[src/rtl/fetch_stage_if.sv]
// Instruction-memory bus between the fetch stage and the instruction memory.
// The fetch stage presents a byte address; the memory answers with the word
// at that address in the same cycle.
interface fetch_stage_if;
  logic [31:0] mem_address;
  logic [31:0] mem_instr;

  modport master (
    output mem_address,
    input  mem_instr
  );

  modport slave (
    input  mem_address,
    output mem_instr
  );
endinterface

[src/rtl/fetch_stage.sv]
// Instruction-fetch stage: owns the PC, addresses instruction memory, and
// registers each returned word with its PC for the decoder. Stops on EBREAK,
// on running off the end of memory, or on a misaligned redirect target.
//
// state    | meaning
// ---------+------------------------------------------------------------
// ST_RUN   | normal fetch, one word per unstalled cycle
// ST_HALT  | EBREAK seen or PC past end of memory; frozen until rst
// ST_ERROR | misaligned redirect target; frozen until rst
module fetch_stage #(
  parameter logic [31:0] RESET_PC   = 32'h0000_0000,
  parameter int          MEM_SIZE   = 256,
  parameter logic [31:0] HALT_INSTR = 32'h0010_0073
) (
  input  logic                 clk,
  input  logic                 rst,
  input  logic                 stall,
  input  logic                 redirect_valid,
  input  logic [31:0]          redirect_target,
  fetch_stage_if.master        imem,
  output logic [31:0]          instr_out,
  output logic [31:0]          pc_out,
  output logic                 instr_valid,
  output logic                 halted,
  output logic                 misaligned_err,
  output logic [31:0]          fetch_count
);

  localparam logic [1:0] ST_RUN   = 2'd0;
  localparam logic [1:0] ST_HALT  = 2'd1;
  localparam logic [1:0] ST_ERROR = 2'd2;

  // One bit wider than the PC so a memory of 2^30 words still compares correctly.
  localparam logic [32:0] MEM_LIMIT = 33'(MEM_SIZE) * 33'd4;

  logic [1:0]  state;
  logic [31:0] pc_reg;
  logic        pc_at_limit;
  logic        target_misaligned;

  assign imem.mem_address  = pc_reg;
  assign pc_at_limit       = ({1'b0, pc_reg} >= MEM_LIMIT);
  assign target_misaligned = (redirect_target[1:0] != 2'b00);

  // PC, IF output register, status flags and fetch counter.
  always_ff @(posedge clk) begin
    if (rst) begin
      state          <= ST_RUN;
      pc_reg         <= RESET_PC;
      instr_out      <= 32'h0;
      pc_out         <= 32'h0;
      instr_valid    <= 1'b0;
      halted         <= 1'b0;
      misaligned_err <= 1'b0;
      fetch_count    <= 32'h0;
    end else begin
      case (state)
        ST_RUN: begin
          if (redirect_valid && target_misaligned) begin
            state          <= ST_ERROR;
            misaligned_err <= 1'b1;
            halted         <= 1'b1;
            instr_valid    <= 1'b0;
          end else if (redirect_valid) begin
            // Flush: the word fetched from the old path this cycle is dropped.
            pc_reg      <= redirect_target;
            instr_valid <= 1'b0;
          end else if (stall) begin
            // Everything holds, including instr_valid.
          end else if (pc_at_limit) begin
            state       <= ST_HALT;
            halted      <= 1'b1;
            instr_valid <= 1'b0;
          end else begin
            instr_out   <= imem.mem_instr;
            pc_out      <= pc_reg;
            instr_valid <= 1'b1;
            pc_reg      <= pc_reg + 32'd4;
            if (fetch_count != 32'hFFFF_FFFF) begin
              fetch_count <= fetch_count + 32'd1;
            end
            // The EBREAK word itself still reaches the decoder; halted rises
            // on the following edge together with the valid drop.
            if (imem.mem_instr == HALT_INSTR) begin
              state <= ST_HALT;
            end
          end
        end
        ST_HALT, ST_ERROR: begin
          halted      <= 1'b1;
          instr_valid <= 1'b0;
        end
        default: begin
          state       <= ST_ERROR;
          halted      <= 1'b1;
          instr_valid <= 1'b0;
        end
      endcase
    end
  end

endmodule

[src/flat_wrapper.sv]
// flat-port wrapper written by rule: the top's interface ports become plain ports
module fetch_stage_flat 
#(
  parameter logic [31:0] RESET_PC   = 32'h0000_0000,
  parameter int          MEM_SIZE   = 256,
  parameter logic [31:0] HALT_INSTR = 32'h0010_0073
)
  (clk, rst, stall, redirect_valid, redirect_target, instr_out, pc_out, instr_valid, halted, misaligned_err, fetch_count, imem_mem_address, imem_mem_instr);
  fetch_stage_if imem_i ();
  input  logic clk;
  input  logic rst;
  input  logic stall;
  input  logic redirect_valid;
  input  logic [31:0] redirect_target;
  output logic [31:0] instr_out;
  output logic [31:0] pc_out;
  output logic instr_valid;
  output logic halted;
  output logic misaligned_err;
  output logic [31:0] fetch_count;
  output wire logic [$bits(imem_i.mem_address)-1:0] imem_mem_address;
  input wire logic [$bits(imem_i.mem_instr)-1:0] imem_mem_instr;
  assign imem_mem_address = imem_i.mem_address;
  assign imem_i.mem_instr = imem_mem_instr;
  fetch_stage #(.RESET_PC(RESET_PC), .MEM_SIZE(MEM_SIZE), .HALT_INSTR(HALT_INSTR)) u_core (.clk(clk), .rst(rst), .stall(stall), .redirect_valid(redirect_valid), .redirect_target(redirect_target), .imem(imem_i), .instr_out(instr_out), .pc_out(pc_out), .instr_valid(instr_valid), .halted(halted), .misaligned_err(misaligned_err), .fetch_count(fetch_count));
endmodule
[config.mk]
export PLATFORM = ihp-sg13g2
export DESIGN_NAME = fetch_stage_flat
export DESIGN_NICKNAME = d
export VERILOG_FILES = /design/src/rtl/fetch_stage_if.sv /design/src/rtl/fetch_stage.sv /design/src/flat_wrapper.sv
export SDC_FILE = /design/constraint.sdc
export NUM_CORES = 1
export LEC_CHECK = 0
export BUFFER_PORTS_ARGS = -buffer_cell sg13g2_buf_2
export CORE_MARGIN = 22
export CORE_UTILIZATION = 35
export DETAILED_ROUTE_END_ITERATION = 10
export HOLD_SLACK_MARGIN = 0.1
export PLACE_DENSITY = 0.6
export SETUP_SLACK_MARGIN = 0.15
export SYNTH_ARGS = -nofsm -noshare
export SYNTH_HDL_FRONTEND = slang
export SYNTH_SLANG_ARGS = --single-unit
[constraint.sdc]
create_clock -name clk -period 1.9 [get_ports clk]
set_clock_uncertainty 0.05 [all_clocks]
set_input_delay 0.285 -clock clk [delete_from_list [all_inputs] [get_ports clk]]
set_output_delay 0.285 -clock clk [all_outputs]
set_load 0.02 [all_outputs]
; Word-level counts from Yosys, hierarchy flattened
; Index checks and enable logic that the tools add are counted.
[word_totals]
word_cells = 53
register_bits = 133
out_inout_bits = 131
inputBits = 68
[op_classes]
order_cmp = 1
addsub = 2
muxes = 15
eq_ne = 10
n_bitwise = 6
n_reduce_logical = 11
[ops]
columns = op, count
row1 = $mux W32, 3
row2 = $add A32 B1 Y32 const B, 1
row3 = $add A32 B3 Y32 const B, 1
row4 = $eq A32 B21 Y1 const B, 1
row5 = $ge A32 B11 Y1 const B, 1
row6 = $ne A32 B32 Y1 const B, 1
row7 = $mux W2, 5
row8 = $reduce_and A4 Y1, 2
row9 = $mux W1, 6
row10 = $ne A3 B2 Y1 const B, 2
row11 = $not A1 Y1, 6
row12 = $reduce_and A6 Y1, 1
row13 = $reduce_and A5 Y1, 1
row14 = $ne A4 B1 Y1 const B, 1
row15 = $pmux W2 S2, 1
row16 = $reduce_or A4 Y1, 1
row17 = $ne A3 B1 Y1 const B, 1
row18 = $reduce_and A3 Y1, 1
row19 = $eq A2 B1 Y1 const B, 1
row20 = $eq A2 B2 Y1 const B, 1
row21 = $logic_not A2 Y1, 1
row22 = $ne A2 B1 Y1 const B, 1
row23 = $ne A2 B2 Y1 const B, 1
row24 = $reduce_and A2 Y1, 1
row25 = 3 further kinds, 3

; Depth between registers and ports, before layout
; Gate-level depths: netlist (run 1).
[depth]
word_depth = 7
mapped_depth = 9
mapped_depth_nobuf = 5

; Least setup slack after synthesis (run 1)
; OpenSTA, ideal clock, no wires.
[synth_timing]
kind = reg-to-reg
from = register u_core.fetch_count[0]
to = register u_core.fetch_count[25]
slack_ps = 418
n_path_buf = 3
synth_period_minus_slack_ps = 1482
t_arrival_ps = 1310
required_time_ps = 1728
stages_incl_launch_ff = 9
setup_time_ps = 122
cell_sequence = dfrbpq_1 > nand3_1 > buf_8 > or4_1 > or3_1 > buf_4 > buf_16 > nor4_2 > mux2_1
[synth_via]
elab_chain_len = 2
elab_cells_between_ends = 3
cone_classes = add/sub (1) / eq/ne (1) / reduce/logical (1)
[synth_rtl]
columns = element, line_no
row1 = from (decl), fetch_stage.sv:26  ; output logic [31:0] fetch_count
row2 = from (signal assigned), fetch_stage.sv:80  ; fetch_count <= fetch_count + 32'd1;
row3 = branches (longest 2 deep; another with $add A32 B1 Y32), --
; Several ways; the timed one is not identified.
; A chain may end at the register's enable or synchronous reset.

; Worst setup path in the final report (run 1)
[layout_timing]
from = input stall
to = register u_core.fetch_count[18]
[layout_via]
elab_chain_len = 2
[layout_rtl]
columns = element, line_no
row1 = from (decl), flat_wrapper.sv:12  ; input logic stall;
row2 = $not A1 Y1 (no line), --
row3 = $reduce_and A6 Y1 (no line), --
; Every way passes these cells.

==> flow_metrics.tcl, run 1 <==
set metrics [dict create \
    yosys.area.top_type "dfrbpq_1" \
    yosysWarnings 1 \
    drt_wl_total_mm 30.6 \
    ys_seq_area_frac 0.539 \
    finalPower_uw 8030 \
    route.vias.total 6227 \
    clk_pin_slew_ns 0.02 \
    violations "fanout limit" \
    endpoint_kind "flop" \
    grt_pass1_wl_mm 45.8 \
    die_h_um 230 \
    rows 48 \
    crit_path_start_kind "input port" \
    drv_cap 0 \
    die_w_um 230 \
    initial_core_util 0.359 \
    worst_pin_slew_ns 0.393 \
    worst-endpoint-required_ns 2.10 \
    antenna_found_initial 0 \
    n_antenna_cell 0 \
    timing.final.crit_period_ns 1.66 \
    setup_tns_ns 0 \
    area_growth_pct 42.8 \
    wl_per_cell_um 25.9 \
    dr.pass1.iters 5 \
    fmax_mhz 601 \
    pin_count 199 \
    critPathArrivalTime_ns 1.86 \
    taps 0 \
    grt_pass1_vias 6546 \
    leakagePower_uw 1.13 \
    gp_congestion 0.577 \
    path_max_fanout 8 \
    drv_fanout 1 \
    drc 0 \
    synthCells 726 \
    setup_viol 0 \
    synth_area_leaders "dfrbpq_1, nand2_1, a21oi_1, nor2_1, mux2_1" \
    yosysMostFrequentCell "dfrbpq_1" \
    postSynthAreaPerCell_um2 16.6 \
    drive_gt1_frac 0.239 \
    synth_top_area_frac 0.539 \
    rsz0062_at_grt "yes" \
    grt_max_degree 17 \
    h-tree-depth 5 \
    synth.distinct_cells 34 \
    ant_nets 0 \
    powerDensity_nw_per_um2 466 \
    drv_slew 0 \
    core_area_um2 33700 \
    peakVddDrop_mv 7.61 \
    drtIter0Drc 279 \
    gr-total-overflow 0 \
    criticalPathCategory "input port to flop" \
    die_area_um2 52800 \
    numPortBuffers 198 \
    cts_made_buffers 49 \
    synthTopCellsByCount "dfrbpq_1, nand2_1, a21oi_1, nor2_1, o21ai_1" \
    fillCellCount 1973 \
    hold_viol 0 \
    root_buffer "buf_8" \
    cts_max_path_buffers 3 \
    clk-insertion-delay-late_ns 0.37 \
    slew_headroom 0.843 \
    cts_num_sinks 133 \
    ys.flop_type "dfrbpq_1" \
    ys_ff_latch 133 \
    outcome "finished with violations" \
    dp_hpwl_mm 24.1 \
    nets 1247 \
    vias_per_cell 5.27 \
    cts_tree "built" \
    min_period_over_period 0.875 \
    min_path_type "input port to flop" \
    syn-cell-area_um2 12100 \
    grt_usage 0.0771 \
]
## final timing paths
| kind | from | to | slack (ns) | cells past startpoint |
|---|---|---|---|---|
| max | stall | u_core.fetch_count[18]$_SDFFE_PP0P_ | 0.24 | 9 |
| min | redirect_target[28] | u_core.imem.mem_address[28]$_SDFFE_PP0P_ | 0.12 | 3 |
| max reg2reg | u_core.fetch_count[18]$_SDFFE_PP0P_ | u_core.fetch_count[1]$_SDFFE_PP0P_ | 0.27 | 6 |
| min reg2reg | u_core.pc_out[28]$_SDFFE_PP0P_ | u_core.pc_out[28]$_SDFFE_PP0P_ | 0.22 | 1 |
## cell usage in the layout (no fill, tap or decap)
master	instances
mux2_1	21
nand2_1	126
nor3_2	8
a21oi_1	76
tiehi	133
a21o_1	2
nor2b_1	16
inv_2	1
and2_1	32
a221oi_1	2
buf_8	34
and3_1	4
buf_4	2
dlygate4sd3_1	49
and4_2	1
and4_1	7
nor4_2	9
nand3_1	12
or2_1	9
inv_1	32
nand4_1	17
nor3_1	14
nand2b_1	4
nor2_2	3
or3_1	8
nor4_1	20
nor2_1	60
buf_2	207
o21ai_1	35
or4_1	3
a22oi_1	17
buf_16	16
nand3b_1	2
dfrbpq_1	133
buf_1	66
or3_2	1
## cells by family after synthesis
group / synth area share
buffers and inverters: 0.0608
AO/OA/AOI/OAI: 0.103
multiplexers: 0.0315
AND/OR/NAND/NOR: 0.265
other: 0.000600
flip-flops: 0.539
## where the power goes
part	total (µW)	switching, µW	internal (µW)
registers	3950	46.2	3900
clock network	3530	1030	2500
logic	555	320	235
## state kept, by name, summed over array words and instances (netlist names)
| signal | cells |
|---|---|
| u_core.fetch_count | 32 |
| u_core.halted | 1 |
| u_core.imem.mem_address | 32 |
| u_core.instr_out | 32 |
| u_core.instr_valid | 1 |
| u_core.misaligned_err | 1 |
| u_core.pc_out | 32 |
| u_core.state | 2 |
## what timing repair did
action,4_1_cts,5_1_grt
hold buffers,49,0
hold endpoints to repair,49,0
resized for setup,0,8
endpoints found under the setup margin,0,67
setup buffers,0,2
## layout make-up
type / count / area (µm²) / share of cell area
Sequential cell: 133 / 6520 / 0.378
Multi-Input combinational cell: 509 / 4880 / 0.283
Timing Repair Buffer: 325 / 3210 / 0.186
Clock buffer: 49 / 1500 / 0.0872
Tie cell: 133 / 965 / 0.0559
Inverter: 28 / 154 / 0.00894
Clock inverter: 5 / 27.2 / 0.00158
## per-layer routing
layer	global-route usage	vias to the layer above	wire length (µm)	part of all wire
Metal1	-	3368	-	-
Metal2	0.185	2764	15600	0.51
Metal3	0.129	95	14400	0.47
Metal4	0	0	565	0.018
Metal5	0	-	0	0
## per-stage QoR
| stage | hold WS [ns] | area, µm² | worst slack, ns | utilization | std cells |
|---|---|---|---|---|---|
| 6_report | 0.118 | 17300 | 0.237 | 0.512 | 1182 |
| 5_1_grt | 0.102 | 17300 | 0.147 | 0.512 | 1182 |
| 4_1_cts | 0.102 | 17200 | 0.166 | 0.510 | 1180 |
| 3_5_place_dp | 0.215 | 14900 | 0.189 | 0.441 | 1077 |
| 3_3_place_gp | 0.214 | 14900 | 0.224 | 0.441 | 1077 |
| 2_1_floorplan | 0.252 | 13000 | 0.418 | - | 858 |
## worst max-delay path, stage by stage
cell           delay [ns]
dlygate4sd3_1        0.38
buf_2                0.11
nor2_1               0.13
nand4_1              0.21
or3_1                0.23
buf_4                0.12
buf_1                0.11
nor3_2               0.11
mux2_1               0.17
Note: power is estimated with default switching activity, not from simulation.
==> inputs of run 2 (changes only) <==
PLACE_DENSITY = 0.64   (was 0.6)
==> run 2 against run 1 <==
Compared with the run above:
- non-clock buffer count fell by 1
- global-route usage barely moved
- clock power barely moved
- worst setup slack got worse by 0.032 ns
- sequential power barely moved
- largest power group unchanged
- the run still ends with fanout limit unresolved
- clock-buffer cell count did not move
- critical path depth did not move
- core utilization barely moved
==> flow_metrics.tcl, run 2 (same netlist as run 1, synthesis figures left out) <==
set metrics [dict create \
    outcome "finished with violations" \
    violations "fanout limit" \
    critPathArrivalTime_ns 1.90 \
    setup_tns_ns 0 \
    timing.final.crit_period_ns 1.69 \
    slew_headroom 0.826 \
    p_switching_uw 1390 \
    power_frac_comb 0.070 \
    finalPower_uw 8030 \
    fin_area_um2 17300 \
    root_buffer "buf_8" \
    hold_viol 0 \
    multi_input_area_um2 4850 \
    gr-total-overflow 0 \
    final_util 0.512 \
    path_max_fanout 7 \
    nets 1246 \
    drtIter0Drc 275 \
    slowest_stage "dlygate4sd3_1" \
    cts_max_path_buffers 3 \
    vias_per_cell 5.34 \
    worst-endpoint-required_ns 2.10 \
    regArea_um2 6520 \
    rsz0062_at_grt "no" \
    ant_nets 0 \
    grt_pass1_vias 6438 \
    gp_congestion 0.546 \
    powerDensity_nw_per_um2 465 \
    h-tree-depth 5 \
    fillCellCount 1950 \
    crit_path_max_incr_delay_ns 0.39 \
    min_period_over_period 0.892 \
    wl_metal2_mm 16.2 \
    drv_cap 0 \
    cpMostUsedCell "buf_2" \
    leakagePower_uw 1.13 \
    final_cell_mix "buf_2, dfrbpq_1, tiehi" \
    core_area_um2 33700 \
    dr.pass1.iters 4 \
    drv_slew 0 \
    power.internal_uw 6640 \
    final_common_cell "buf_2" \
    drt_wl_total_mm 30.6 \
    netSwitchingFraction 0.173 \
    criticalPathCategory "input port to flop" \
    min_path_type "input port to flop" \
    endpoint_kind "flop" \
    sequentialPowerShare 0.491 \
    crit_path_start_kind "input port" \
    cts_tree "built" \
    clk-insertion-delay-late_ns 0.37 \
    crit_chain "dlygate4sd3_1 > buf_2 > nor2_1 > nand4_1 > or3_2 > buf_2 > buf_1 > nor3_2 > mux2_1" \
    area_growth_pct 42.8 \
    wl_per_cell_um 25.9 \
    drv_fanout 1 \
    cts_num_sinks 133 \
    route.vias.total 6301 \
    power_frac_clock 0.438 \
    n_antenna_cell 0 \
    die_h_um 230 \
    placed_area_um2 14900 \
    drc 0 \
    antenna_found_initial 0 \
    die_w_um 230 \
    cts_made_buffers 49 \
    dp_hpwl_mm 23.8 \
    timing.final.ws_setup_ns 0.205 \
    rows 48 \
    numPortBuffers 198 \
    initial_core_util 0.359 \
    grt_usage 0.0769 \
    die_area_um2 52800 \
    peakVddDrop_mv 10.3 \
    taps 0 \
    wl_metal3_mm 13.8 \
    place_ws_ns 0.174 \
    pin_count 199 \
    fmax_mhz 590 \
    grt_max_degree 17 \
    setup_viol 0 \
    clk_pin_slew_ns 0.02 \
    grt_pass1_wl_mm 45.2 \
    metal4_length_um 640 \
    drive_gt1_frac 0.238 \
    worst_pin_slew_ns 0.436 \
]
==> run 2: layout make-up <==
type,instances,area share
clock buffers,49,0.0871
clock inverters,5,0.00158
inverters,28,0.00893
multi-input cells,509,0.281
flip-flops and latches,133,0.377
tie cells,133,0.0559
repair buffers,324,0.188
==> run 2: what timing repair did <==
action,CTS,global route
setup buffers,0,6
endpoints found under the hold margin,50,0
gates resized for setup,0,4
hold buffers,50,0
endpoints found under the setup margin,0,66
==> run 2: worst max-delay path, delay by kind of cell <==
| kind | cells | cell delay (ns) |
|---|---|---|
| buffers and inverters | 4 | 0.74 |
| AND/OR/NAND/NOR | 4 | 0.70 |
| multiplexers | 1 | 0.17 |
==> run 2: power by group through the flow <==
| stage | clock network, µW | registers (µW) | logic (µW) |
|---|---|---|---|
| 2_1_floorplan | 0 | 4000 | 240 |
| 3_3_place_gp | 0 | 3970 | 479 |
| 3_5_place_dp | 0 | 3970 | 483 |
| 4_1_cts | 3590 | 3940 | 549 |
| 5_1_grt | 3720 | 3950 | 621 |
| 6_report | 3520 | 3950 | 565 |
==> run 2: routing by layer <==
layer   global-route usage  up-vias  part of all wire
Metal1                   -     3359                 -
Metal2               0.192     2845              0.53
Metal3               0.122       97              0.45
Metal4            0.000590        0             0.021
Metal5                   0        -                 0
==> run 2: final timing paths <==
path / startpoint / end / slack (ns) / cells after the start
worst min-delay path: rst / u_core.imem.mem_address[23]$_SDFFE_PP0P_ / 0.12 / 2
worst max register to register: u_core.imem.mem_address[31]$_SDFFE_PP0P_ / u_core.fetch_count[16]$_SDFFE_PP0P_ / 0.22 / 8
worst min register to register: u_core.pc_out[11]$_SDFFE_PP0P_ / u_core.pc_out[11]$_SDFFE_PP0P_ / 0.22 / 1
worst max-delay path: stall / u_core.fetch_count[16]$_SDFFE_PP0P_ / 0.21 / 9
==> run 2: through the flow <==
step | hold WS (ns) | std cells
global route | 0.104 | 1181
global placement | 0.214 | 1071
floorplan | 0.252 | 858
CTS | 0.103 | 1175
detailed placement | 0.214 | 1071
finish | 0.117 | 1181
==> inputs of run 3 (changes only) <==
CORE_UTILIZATION = 53   (was 35)
PLACE_DENSITY = 0.89   (was 0.64)
==> run 3 against run 2 <==
Compared with the run above:
- via count grew 8.5%
- cell area grew 0.17%
- non-clock buffer count grew 5
- sequential share of layout area shrank 0.063 points
- core utilization grew 27 points
- the run still ends with fanout limit unresolved
- die area shrank 28%
- final cell count grew 0.42%
- worst setup slack gained 0.013 ns
- combinational power grew 1%
- first-iteration DRC count grew 100%
==> flow_metrics.tcl, run 3 (same netlist as run 1, synthesis figures left out) <==
set metrics [dict create \
    outcome "finished with violations" \
    violations "fanout limit" \
    cts_num_sinks 133 \
    cpMostUsedCell "nor4_2" \
    cts_tree "built" \
    root_buffer "buf_8" \
    dr.pass1.iters 5 \
    slew_headroom 0.835 \
    crit_chain "nor4_2 > nand4_1 > buf_2 > or3_1 > buf_1 > nor4_2 > mux2_1" \
    core_area_um2 22200 \
    crit_path_max_incr_delay_ns 0.27 \
    drv_fanout 1 \
    peakVddDrop_mv 19.3 \
    place_ws_ns 0.128 \
    fin_area_um2 17300 \
    drv_cap 0 \
    critPathArrivalTime_ns 1.88 \
    drc 0 \
    drtIter0Drc 553 \
    worst_pin_slew_ns 0.413 \
    criticalPathCategory "flop to flop" \
    grt_max_degree 17 \
    grt_pass1_wl_mm 48.5 \
    crit_path_start_kind "flop" \
    drive_gt1_frac 0.239 \
    die_h_um 195 \
    clk_pin_slew_ns 0.03 \
    leakagePower_uw 0.445 \
    grt_pass1_vias 6796 \
    grt_usage 0.111 \
    powerDensity_nw_per_um2 466 \
    clk-insertion-delay-late_ns 0.37 \
    numPortBuffers 198 \
    timing.final.ws_setup_ns 0.218 \
    worst-endpoint-required_ns 2.10 \
    hold_viol 0 \
    nets 1251 \
    min_path_type "input port to flop" \
    pin_count 199 \
    min_from "redirect_target[19]" \
    area_growth_pct 43.1 \
    antenna_found_initial 0 \
    slowest_stage "nor4_2" \
    drv_slew 0 \
    gp_congestion 0.600 \
    final_cell_mix "buf_2, dfrbpq_1, tiehi" \
    dp_hpwl_mm 22.6 \
    reg2reg_from "u_core.imem.mem_address[14]$_SDFFE_PP0P_" \
    taps 0 \
    timing.final.crit_period_ns 1.68 \
    startpoint "u_core.imem.mem_address[14]$_SDFFE_PP0P_" \
    final_common_cell "buf_2" \
    die_w_um 195 \
    rows 39 \
    fmax_mhz 595 \
    rsz0062_at_grt "yes" \
    vias_per_cell 5.77 \
    gr-total-overflow 0 \
    drt_wl_total_mm 32.1 \
    ant_nets 0 \
    cts_made_buffers 49 \
    cts_max_path_buffers 3 \
    path_delay_family "simple AND/OR/NAND/NOR gates" \
    placed_area_um2 14800 \
    fillCellCount 893 \
    endpoint_kind "flop" \
    path_max_fanout 6 \
    wl_per_cell_um 27.1 \
    initial_core_util 0.544 \
    min_period_over_period 0.885 \
    n_antenna_cell 0 \
    die_area_um2 38000 \
    setup_tns_ns 0 \
    setup_viol 0 \
    critical_path_buf_inv_count 2 \
    route.vias.total 6838 \
    h-tree-depth 5 \
]
## run 3: cell count changes in the layout (fill, tap and decap cells not counted), moves of 2 or more
cell and delta:
buf_2 +2, buf_1 +5, buf_8 -3, nor4_1 -3, nor4_2 +3
## run 3: layout make-up
class	count	area [µm²]	share of cell area
clock buffers	49	1500	0.0870
clock inverters	5	27.2	0.00157
inverters	28	154	0.00892
multi-input cells	509	4880	0.282
flip-flops and latches	133	6520	0.377
tie cells	133	965	0.0558
repair buffers	329	3250	0.188
## run 3: report_power, final
group | switching [µW] | internal [µW]
clock | 1040 | 2500
sequential | 51.3 | 3900
combinational | 336 | 236
total | 1430 | 6640
## run 3: through the flow
stage	cells	total power, µW	util	hold WS [ns]
CTS	1180	8030	0.774	0.101
finish	1186	8060	0.778	0.118
global route	1186	8280	0.778	0.119
detailed placement	1076	4450	0.668	0.215
floorplan	858	4240	-	0.252
global placement	1076	4440	0.668	0.213
## run 3: per-layer routing
layer | up-vias | wire, µm | track usage
Metal5 | - | 15 | 0
Metal4 | 6 | 2370 | 0.00579
Metal3 | 370 | 12800 | 0.157
Metal2 | 3086 | 17000 | 0.298
Metal1 | 3376 | - | -
## run 3: worst paths after layout
| path | slack [ns] | endpoint | cells past startpoint |
|---|---|---|---|
| setup reg to reg | 0.22 | u_core.fetch_count[15]$_SDFFE_PP0P_ | 7 |
| hold / removal | 0.12 | u_core.imem.mem_address[19]$_SDFFE_PP0P_ | 3 |
| setup / recovery | 0.22 | u_core.fetch_count[15]$_SDFFE_PP0P_ | 7 |
| hold reg to reg | 0.22 | u_core.pc_out[21]$_SDFFE_PP0P_ | 1 |
## run 3: what timing repair did
| action | 4_1_cts | 5_1_grt |
|---|---|---|
| gates resized for setup | 0 | 6 |
| setup endpoints to repair | 0 | 64 |
| hold endpoints to repair | 51 | 0 |
| hold buffers | 50 | 0 |
| setup buffers | 0 | 6 |
## run 3: worst register-to-register path, delay by kind of cell (launching register included)
kind                   cells  stage delay [ns]
buffers and inverters      2             0.29
and+or+nand+nor            4             0.82
DFF                        1             0.22
muxes                      1             0.19
